==> config.mk <==
export PLATFORM = asap7
export DESIGN_NAME = int_sequencer
export DESIGN_NICKNAME = d
export VERILOG_FILES = /design/src/rtl/int_seq_pkg.sv /design/src/rtl/int_prio_enc.sv /design/src/rtl/int_sequencer.sv
export SDC_FILE = /design/constraint.sdc
export NUM_CORES = 1
export LEC_CHECK = 0
export ABC_CLOCK_PERIOD_IN_PS = 300
export BUFFER_PORTS_ARGS = -buffer_cell BUFx4_ASAP7_75t_R
export CORE_ASPECT_RATIO = 1.75
export CORE_UTILIZATION = 50
export CORNER = BC
export CTS_CLUSTER_DIAMETER = 10
export DETAILED_ROUTE_END_ITERATION = 16
export PLACE_DENSITY = 0.82
export SLEW_MARGIN = 5
export SYNTH_ARGS = -nofsm -noshare
export SYNTH_HDL_FRONTEND = slang
export SYNTH_HIERARCHICAL = 1
export SYNTH_MINIMUM_KEEP_SIZE = 0
export SYNTH_SLANG_ARGS = --single-unit
export TNS_END_PERCENT = 20
==> constraint.sdc <==
# times in ps, capacitances in fF
create_clock -name clk -period 300 [get_ports clk]
set_input_delay 45 -clock clk [delete_from_list [all_inputs] [get_ports clk]]
set_output_delay 45 -clock clk [all_outputs]
set_load 2 [all_outputs]
==> src/rtl/int_seq_pkg.sv <==
// Shared types and constants for the interrupt sequencer.
// Optional nesting support is selected with the INT_SEQ_NESTING_EN macro.
package int_seq_pkg;

  typedef enum logic [2:0] {
    IDLE,
    CHECK,
    REQ,
    CLEAR,
    SETTLE
  } state_t;

  localparam logic [15:0] DEF_VECTOR_BASE  = 16'h0010;
  localparam int          DEF_VECTOR_SHIFT = 2;
  localparam logic        IC_STATUS_ADDR   = 1'b0;

endpackage

==> src/rtl/int_prio_enc.sv <==
// Lowest-set-bit priority encoder: index 0 is the highest priority.
// Purely combinational; valid is low when no bit is set.
module int_prio_enc (
  input  logic [15:0] vec,
  output logic [3:0]  idx,
  output logic        valid
);

  always_comb begin
    idx = 4'd0;
    for (int i = 15; i >= 0; i--) begin
      if (vec[i]) idx = 4'(i);
    end
  end

  assign valid = |vec;

endmodule

==> src/rtl/int_sequencer.sv <==
// Interrupt sequencer between the interrupt controller and the CPU; owns the controller register port.
// Define INT_SEQ_NESTING_EN to allow priority nesting through the in-service register.
module int_sequencer
  import int_seq_pkg::*;
#(
  parameter logic [15:0] VECTOR_BASE  = DEF_VECTOR_BASE,
  parameter int          VECTOR_SHIFT = DEF_VECTOR_SHIFT
) (
  input  logic        clk,
  input  logic        rst,
  input  logic        int_rq,
  input  logic [3:0]  int_addr,
  input  logic        cpu_ack,
  input  logic        cpu_reti,
  input  logic        cpu_ce,
  input  logic        cpu_wren,
  input  logic        cpu_ri_addr,
  input  logic [15:0] cpu_data,
  output logic        cpu_irq,
  output logic [15:0] cpu_vector,
  output logic        cpu_wait,
  output logic        ic_ce,
  output logic        ic_wren,
  output logic        ic_ri_addr,
  output logic [15:0] ic_data,
  output logic [15:0] isr
);

  state_t      state, state_d;
  logic [3:0]  addr_q, addr_d;
  logic        irq_d;
  logic [15:0] vector_d;
  logic [15:0] isr_d;
  logic [15:0] isr_reti;
  logic        accept;
  logic [15:0] vector_calc;

  assign vector_calc = VECTOR_BASE + ({12'b0, addr_q} << VECTOR_SHIFT);

`ifdef INT_SEQ_NESTING_EN
  logic [3:0] lvl;
  logic       lvl_vld;

  int_prio_enc u_lvl_enc (
    .vec   (isr),
    .idx   (lvl),
    .valid (lvl_vld)
  );

  assign accept   = !lvl_vld || (addr_q < lvl);
  // With isr empty the mask leaves it empty, so no valid qualifier is needed.
  assign isr_reti = cpu_reti ? (isr & ~(16'h1 << lvl)) : isr;
`else
  assign accept   = (isr == 16'h0);
  assign isr_reti = cpu_reti ? 16'h0 : isr;
`endif

  always_ff @(posedge clk or negedge rst) begin
    if (!rst) begin
      state      <= IDLE;
      addr_q     <= 4'd0;
      cpu_irq    <= 1'b0;
      cpu_vector <= 16'h0;
      isr        <= 16'h0;
    end else begin
      state      <= state_d;
      addr_q     <= addr_d;
      cpu_irq    <= irq_d;
      cpu_vector <= vector_d;
      isr        <= isr_d;
    end
  end

  always_comb begin
    state_d    = state;
    addr_d     = addr_q;
    irq_d      = cpu_irq;
    vector_d   = cpu_vector;
    isr_d      = isr_reti;
    ic_ce      = cpu_ce;
    ic_wren    = cpu_wren;
    ic_ri_addr = cpu_ri_addr;
    ic_data    = cpu_data;
    cpu_wait   = 1'b0;

    unique case (state)
      IDLE: begin
        if (int_rq) begin
          addr_d  = int_addr;
          state_d = CHECK;
        end
      end
      CHECK: begin
        if (accept) begin
          irq_d    = 1'b1;
          vector_d = vector_calc;
          state_d  = REQ;
        end else begin
          state_d = IDLE;
        end
      end
      REQ: begin
        // A same-cycle reti has already been folded into isr_reti.
        if (cpu_ack) begin
          isr_d   = isr_reti | (16'h1 << addr_q);
          irq_d   = 1'b0;
          state_d = CLEAR;
        end
      end
      CLEAR: begin
        ic_ce      = 1'b1;
        ic_wren    = 1'b1;
        ic_ri_addr = IC_STATUS_ADDR;
        ic_data    = ~(16'h1 << addr_q);
        cpu_wait   = cpu_ce;
        state_d    = SETTLE;
      end
      SETTLE: begin
        // Gives the controller a cycle to drop int_rq after the status write.
        state_d = IDLE;
      end
      default: state_d = IDLE;
    endcase
  end

endmodule
==> impl_metrics.csv, run 1 <==
group,metric,value,unit
run_status,status,"finished, final reports clean",
drt,totalWireLength,540,µm
power,p_per_area,22100,mW/mm²
hold_path,hold_class,"in2async",
clocking,cts_tree,"built",
cells_and_area,final_layout_size_suffix_gt1_share,41.9,%
clocking,clkTransAtPathRegs,19,ps
clocking,clockRootBuffer,"BUFx2",
drt,drt_iter0_drc,33,
yosys,async_reset_ff_share,100,%
timing,finalCritPeriodShare,94.6,%
clocking,cts_made_buffers,5,
cells_and_area,insertedDiodeCount,0,
floorplan,initial_core_util,51.5,%
yosys,synth_ff_type,"DFFASRHQNx1",
clocking,insertion_delay,37,ps
cells_and_area,utilization,71.3,%
drt,final_antenna_net_count,0,
timing,rsz0062_at_grt,"false",
yosys,synth_seq_cells,29,
drt,drc,0,
floorplan,die_w,7.35,µm
floorplan,fp.coreArea,48.6,µm²
worst_setup_path,endpoint_kind,"output port",
timing,fin_setup_tns,0,ps
worst_setup_path,crit_fanout,20,
power,leakage,17.1,nW
power,total_power,0.767,mW
drt,routedWlPerCell,1.59,µm
timing,clock_skew,3.10,ps
drt,num_vias,1863,
worst_setup_path,worst-endpoint-required,255,ps
placement,io_buffers,69,
placement,gp_congestion,0.526,
clocking,postCtsSetupBuffers,0,
cells_and_area,nNetsFinal,299,
timing,tightest_slew,98.7,ps
drt,wl_m4,63,µm
cells_and_area,area_growth_syn_to_layout,38.4,%
clocking,cts.sinks,29,
yosys,syn_avg_cell_area,0.139,µm²
worst_setup_path,critPathKind,"reg2out",
floorplan,pin_count,81,
yosys,ys_seq_area_share,43.9,%
grt,grt_pass1_wl,855,µm
cells_and_area,fill_cells,294,
timing,relSlewSlack,69.2,%
placement,dp_hpwl,440,µm
timing,fmax,3.52,GHz
floorplan,dieArea,83.4,µm²
yosys,syn_inst,180,
clocking,ctsHoldBuffers,0,
clocking,htree_levels,2,
grt,overflow,0,
floorplan,rows,34,
clocking,ctsLongestPathBuffers,2,
timing,fin_crit,284,ps
power,peakVddDrop,8.96,mV
grt,grt_max_degree,30,
yosys,yosys.cell_types.count,28,
drt,vias_per_cell,5.48,
drt,firstDrtPassIters,3,
worst_setup_path,cp.arrival,239,ps
worst_setup_path,cp-start-kind,"flip-flop",
grt,grt_pass1_vias,1867,
timing,slew_viol_final,0,
grt,grt_use_total,8.37,%
timing,hold_viol,0,
floorplan,die_h,11.4,µm
yosys,yosys_warnings,32,
flow_run,max_cap_viol_count,0,
yosys,synthesis.area,25.0,µm²
timing,finalSetupViolCount,0,
drt,route.m3.wl,274,µm
drt,m2_length,157,µm
clocking,cts.repair.resized,0,
sequential cells by signal, indices dropped and copies added (netlist names):
register and cells:
state 3, isr 16, cpu_vector 5, addr_q 4, cpu_irq 1
final cells by class:
cell class | instances | area, µm² | share of cell area, %
tie cells | 40 | 1.75 | 5.05
multi-input cells | 94 | 10.4 | 30.1
flip-flops and latches | 29 | 11.0 | 31.7
well taps | 68 | 1.98 | 5.73
inverters | 32 | 1.47 | 4.25
repair buffers | 69 | 7.04 | 20.3
clock buffers | 8 | 0.948 | 2.74
routing by layer:
metal | GRT usage, % | vias to the layer above | part of all wire, %
M3 | 17.6 | 124 | 51
M2 | 14.3 | 970 | 29
M1 | - | 730 | -
M7 | 0 | - | 0
M5 | 4.53 | 0 | 8.1
M6 | 0 | 0 | 0
M4 | 4.57 | 39 | 12
Yosys cell counts (3+ instances only):
master	count	area [µm²]
NAND3x1	3	0.481
AO21x1	13	1.14
NAND2x1	8	0.700
OR4x1	4	0.408
OAI22x1	16	2.33
BUFx2	17	1.24
AND3x1	3	0.262
AO21x2	4	0.408
BUFx6f	3	0.437
OA21x2	20	2.04
AND4x1	5	0.510
AND2x2	3	0.262
DFFASRHQNx1	29	11.0
INVx1	30	1.31
OR2x2	5	0.437
report_power, final:
part / total, mW / switching (mW) / internal [mW] / leakage [nW]
Clock: 0.124 / 0.0493 / 0.0744 / 0.750
Combinational: 0.426 / 0.217 / 0.209 / 13.2
Sequential: 0.217 / 0.0476 / 0.169 / 3.13
kinds of logic (layout without fill, tap and decap cells):
logic type | after synthesis | count (layout) | synth area share [%]
flops | 29 | 29 | 43.9
other cells | 2 | 40 | 0.350
compound gates | 57 | 57 | 25.5
buf+inv | 55 | 109 | 14.0
simple gates | 37 | 37 | 16.2
cell usage in the layout, fill, tap and decap left out, types with 3 or more instances in the layout:
master / netlist / final
BUFx4: 0 / 69
INVx1: 30 / 30
DFFASRHQNx1: 29 / 29
TIEHIx1: 1 / 29
OA21x2: 20 / 20
OAI22x1: 16 / 16
AO21x1: 13 / 13
TIELOx1: 1 / 11
NAND2x1: 8 / 8
AND4x1: 5 / 5
OR2x2: 5 / 5
BUFx2: 17 / 5
AO21x2: 4 / 4
OR4x1: 4 / 4
NAND3x1: 3 / 3
AND2x2: 3 / 3
AND3x1: 3 / 3
through the flow:
stage	hold WS [ps]	cell area, µm²	instances	setup WS [ps]
2_1_floorplan	28.1	26.7	218	113
5_1_grt	11.6	34.6	340	4.47
3_5_place_dp	39.7	33.7	332	58.8
6_report	12.8	34.6	340	16.3
4_1_cts	14.9	34.6	340	16.2
3_3_place_gp	39.0	33.7	332	60.5
worst max-delay path, cell delays in order, from the launching register on:
cell and delay, ps:
DFFASRHQNx1 53, INVx1 9, OR3x1 53, INVx4 32
OA21x2 21, AO21x1 11, BUFx4 19
final timing paths:
kind                                    start            end  slack (ps)  cells past startpoint
max in group asynchronous                 rst         isr[5]         268                      1
min in group clk                  int_addr[1]      addr_q[1]          25                      2
worst max register to register       state[2]       state[2]         134                      3
worst min register to register  cpu_vector[5]  cpu_vector[5]          39                      1
worst max-delay path                 state[2]     ic_data[8]          16                      6
worst min-delay path                      rst      addr_q[1]          13                      1
(Power assumes the default switching activity.)
==> run 2: changes to the inputs <==
- RECOVER_POWER: unset -> 50
==> run 2 against run 1 <==
Against the previous run:
- register-to-register slack got worse by 8 ps
- critical path depth unchanged
- worst setup slack got worse by 0.37 ps
- via count grew 0.81%
- combinational power down 1%
- first-iteration DRC count is the same
- count of clock-buffer cells in the layout did not move
- cell area is 0.76% lower
- clock power about the same
- global-route usage unchanged
- largest power group unchanged
==> impl_metrics.csv, run 2 (synthesis gave the netlist of run 1 again) <==
group,metric,value,unit
cells_and_area,area_growth_syn_to_layout,37.4,%
clocking,htree_levels,2,
cells_and_area,final_layout_size_suffix_gt1_share,41.2,%
clocking,clockRootBuffer,"BUFx2",
floorplan,rows,34,
floorplan,initial_core_util,51.5,%
power,p_per_area,22100,mW/mm²
grt,grt_pass1_vias,1867,
drt,vias_per_cell,5.52,
power,peakVddDrop,8.95,mV
drt,num_vias,1878,
cells_and_area,utilization,70.7,%
placement,dp_hpwl,440,µm
grt,grt_pass1_wl,855,µm
drt,final_antenna_net_count,0,
clocking,cts_made_buffers,5,
clocking,insertion_delay,36,ps
clocking,ctsLongestPathBuffers,2,
timing,clock_skew,3.11,ps
timing,slew_viol_final,0,
cells_and_area,largest_reg_flops,16,
clocking,clkTransAtPathRegs,19,ps
timing,tightest_slew,99.4,ps
timing,fin_setup_tns,0,ps
hold_path,hold_class,"in2async",
grt,overflow,0,
worst_setup_path,r2r_start,"isr[6]",
timing,relSlewSlack,68.9,%
floorplan,fp.coreArea,48.6,µm²
worst_setup_path,worst-endpoint-required,255,ps
flow_run,max_cap_viol_count,0,
grt,grt_max_degree,30,
placement,dp.cells,332,
timing,rsz0062_at_grt,"false",
clocking,postCtsSetupBuffers,0,
drt,totalWireLength,544,µm
cells_and_area,stdcell_count,340,
cells_and_area,regArea,11.0,µm²
cells_and_area,regMostFlops,"isr",
floorplan,die_h,11.4,µm
timing,finalCritPeriodShare,94.7,%
power,leakage,16.9,nW
drt,drc,0,
cells_and_area,reg_top3,"isr x16, cpu_vector x5, addr_q x4",
grt,grt_use_total,8.37,%
drt,drt_iter0_drc,33,
worst_setup_path,endpoint_kind,"output port",
floorplan,dieArea,83.4,µm²
clocking,cts_tree,"built",
cells_and_area,fill_cells,295,
timing,hold_viol,0,
timing,fin_crit,284,ps
placement,gp_congestion,0.526,
timing,finalSetupViolCount,0,
drt,routedWlPerCell,1.60,µm
clocking,cts.repair.resized,0,
cells_and_area,nNetsFinal,299,
timing,fmax,3.52,GHz
worst_setup_path,cp-start-kind,"flip-flop",
placement,io_buffers,69,
drt,firstDrtPassIters,2,
clocking,cts.sinks,29,
worst_setup_path,r2r_end,"cpu_vector[2]",
worst_setup_path,cp.arrival,239,ps
worst_setup_path,crit_fanout,20,
run_status,status,"finished, final reports clean",
cells_and_area,multi_input_area,10.2,µm²
worst_setup_path,reg2reg_slack,126,ps
floorplan,pin_count,81,
clocking,ctsHoldBuffers,0,
cells_and_area,insertedDiodeCount,0,
worst_setup_path,ff2ff_path_depth,4,
worst_setup_path,critPathKind,"reg2out",
cells_and_area,layout_common_cells,"BUFx4, INVx1, DFFASRHQNx1, TIEHIx1, OA21x2",
floorplan,die_w,7.35,µm
cells_and_area,layout_commonest_cell,"BUFx4",
[run 2: power by group]
group	internal (mW)	leakage, nW	switching, mW
Combinational	0.206	13.1	0.214
Sequential	0.169	3.13	0.0475
Clock	0.0744	0.750	0.0489
[run 2: final cells by class]
type                    instances  share of cell area [%]
inverters                      32                    4.29
tie cells                      40                    5.09
flip-flops and latches         29                    32.0
multi-input cells              94                    29.7
clock buffers                   8                    2.76
well taps                      68                    5.77
repair buffers                 69                    20.4
[run 2: how the worst max path moves through the flow]
stage | cells after the start | startpoint | endpoint | slack (ps)
after floorplan | 7 | state[2] | ic_data[10] | 113
after global placement | 6 | state[2] | ic_data[1] | 60
after detailed placement | 6 | state[2] | ic_data[1] | 59
after CTS | 6 | state[2] | ic_data[1] | 16
after global routing | 6 | state[2] | ic_data[1] | 4
final | 6 | state[2] | ic_data[9] | 16
[run 2: metal layers]
metal	GRT usage [%]	vias to the layer above	wire (µm)
M3	17.6	134	274
M4	4.57	40	66
M1	-	730	-
M5	4.53	0	45
M2	14.3	974	158
M6	0	0	0
M7	0	-	0
[run 2: through the flow]
step / setup slack [ps] / area, µm² / hold WS [ps] / power (mW)
floorplan: 113 / 26.7 / 28.1 / 0.544
global placement: 60.5 / 33.7 / 39.0 / 0.644
detailed placement: 58.8 / 33.7 / 39.7 / 0.648
CTS: 16.2 / 34.6 / 14.9 / 0.769
global route: 4.47 / 34.4 / 18.1 / 0.784
finish: 15.9 / 34.4 / 17.5 / 0.760
[run 2: critical path, cell delays in order, from the launching register on]
cell         delay [ps]
DFFASRHQNx1          53
INVx1                 9
OR3x1                54
INVx4                32
OA21x2               21
AO21x2               12
BUFx4                18
==> run 3: changes to the inputs <==
- BUFFER_PORTS_ARGS: -buffer_cell BUFx4_ASAP7_75t_R -> -buffer_cell BUFx2_ASAP7_75t_R
- CORE_ASPECT_RATIO: 1.75 -> 0.8
==> run 3 against run 2 <==
Against the previous run:
- utilization shrank 5.5 points
- first-iteration DRC count grew 52%
- register-to-register slack improved by 2 ps
- hold slack gained 0.71 ps
- critical path type unchanged
- critical endpoint unchanged
- largest cell class unchanged
==> impl_metrics.csv, run 3 (synthesis gave the netlist of run 1 again) <==
group,metric,value,unit
run_status,status,"finished, final reports clean",
drt,totalWireLength,496,µm
timing,rsz0062_at_grt,"false",
power,peakVddDrop,7.08,mV
timing,hold_viol,0,
clocking,clkTransAtPathRegs,23,ps
worst_setup_path,crit_fanout,20,
clocking,cts_made_buffers,5,
placement,gp_congestion,0.518,
drt,drc,0,
timing,setup_slack,19.1,ps
timing,clock_skew,3.98,ps
power,p_per_area,22500,mW/mm²
drt,num_vias,1844,
cells_and_area,reg_top3,"isr x16, cpu_vector x5, addr_q x4",
timing,finalCritPeriodShare,93.6,%
cells_and_area,area_growth_syn_to_layout,26.7,%
grt,grt_pass1_vias,1743,
floorplan,pin_count,81,
cells_and_area,regArea,11.0,µm²
timing,fmax,3.56,GHz
placement,placed_cell_area,31.0,µm²
cells_and_area,layout_common_cells,"BUFx2, INVx1, DFFASRHQNx1, TIEHIx1, OA21x2",
grt,grt_use_total,7.40,%
drt,firstDrtPassIters,2,
timing,fin_hold_ws,18.2,ps
floorplan,fp.coreArea,48.6,µm²
cells_and_area,final_layout_size_suffix_gt1_share,41.2,%
worst_setup_path,critPathKind,"reg2out",
grt,overflow,0,
clocking,cts.sinks,29,
clocking,cts_tree,"built",
hold_path,hold_class,"in2reg",
drt,routedWlPerCell,1.56,µm
floorplan,rows,23,
placement,io_buffers,69,
flow_run,max_cap_viol_count,0,
clocking,ctsLongestPathBuffers,2,
worst_setup_path,cp-start-kind,"flip-flop",
floorplan,initial_core_util,51.5,%
drt,drt_iter0_drc,50,
floorplan,die_h,8.33,µm
timing,slew_viol_final,0,
worst_setup_path,critical-path-max-stage-delay,54,ps
floorplan,die_w,9.91,µm
clocking,ctsHoldBuffers,0,
clocking,clockRootBuffer,"BUFx2",
clocking,htree_levels,2,
cells_and_area,insertedDiodeCount,0,
cells_and_area,layout_commonest_cell,"BUFx2",
timing,finalSetupViolCount,0,
worst_setup_path,worst-endpoint-required,255,ps
cells_and_area,utilization,65.2,%
placement,dp_hpwl,400,µm
timing,relSlewSlack,69.9,%
placement,pre_cts_ws,63.1,ps
clocking,cts.repair.resized,0,
grt,grt_pass1_wl,768,µm
cells_and_area,multi_input_area,10.2,µm²
timing,fin_setup_tns,0,ps
worst_setup_path,path_cells,"INVx1 -> OR3x1 -> INVx4 -> OA21x2 -> AO21x2 -> BUFx2",
clocking,postCtsSetupBuffers,0,
cells_and_area,final_area,31.7,µm²
cells_and_area,largest_reg_flops,16,
worst_setup_path,cp.arrival,236,ps
drt,vias_per_cell,5.80,
timing,fin_crit,281,ps
cells_and_area,regMostFlops,"isr",
floorplan,dieArea,82.5,µm²
grt,grt_max_degree,30,
cells_and_area,fill_cells,279,
clocking,insertion_delay,37,ps
power,leakage,14.6,nW
cells_and_area,nNetsFinal,299,
drt,final_antenna_net_count,0,
worst_setup_path,cpMaxStageDelayCell,"OR3x1",
worst_setup_path,endpoint_kind,"output port",
timing,tightest_slew,96.3,ps
==> run 3: final cells by class <==
type                    count  area share [%]
clock buffers               7            2.62
multi-input cells          94            32.2
well taps                  46            4.23
repair buffers             69            15.9
inverters                  32            4.64
clock inverters             1           0.276
tie cells                  40            5.52
flip-flops and latches     29            34.7
==> run 3: power by group <==
part | internal, mW | leakage [nW] | total, mW | switching (mW)
Combinational | 0.169 | 10.7 | 0.377 | 0.208
Clock | 0.0692 | 0.739 | 0.122 | 0.0524
Sequential | 0.169 | 3.13 | 0.216 | 0.0470
Total | 0.407 | 14.6 | 0.714 | 0.307
==> run 3: layer usage <==
layer  global-route usage [%]  wire length, µm  vias up
M2                       14.4              165      918
M1                          -                -      730
M3                       14.2              230      136
M5                       4.61               44        0
M7                          0                0        -
M4                       3.50               55       60
M6                          0                0        0
==> run 3: worst max-delay path: cells and delay by family, from the launching register on <==
| kind | cells | cell delay (ps) |
|---|---|---|
| compound gates | 2 | 32 |
| buf+inv | 3 | 55 |
| flops | 1 | 53 |
| simple gates | 1 | 54 |
==> run 3: path summary, 6_finish.rpt <==
check	start	to	slack, ps	depth (start not counted)
setup / recovery	state[2]	ic_data[9]	19	6
max in group asynchronous	rst	addr_q[0]	261	1
setup reg to reg	isr[9]	cpu_vector[2]	128	4
min in group asynchronous	rst	isr[13]	19	1
hold reg to reg	cpu_irq	cpu_irq	38	1
hold / removal	int_addr[2]	addr_q[2]	18	2
==> run 3: stage by stage <==
step / power (mW) / instances
2_1_floorplan: 0.544 / 218
3_3_place_gp: 0.601 / 310
3_5_place_dp: 0.605 / 310
4_1_cts: 0.725 / 318
5_1_grt: 0.738 / 318
6_report: 0.714 / 318
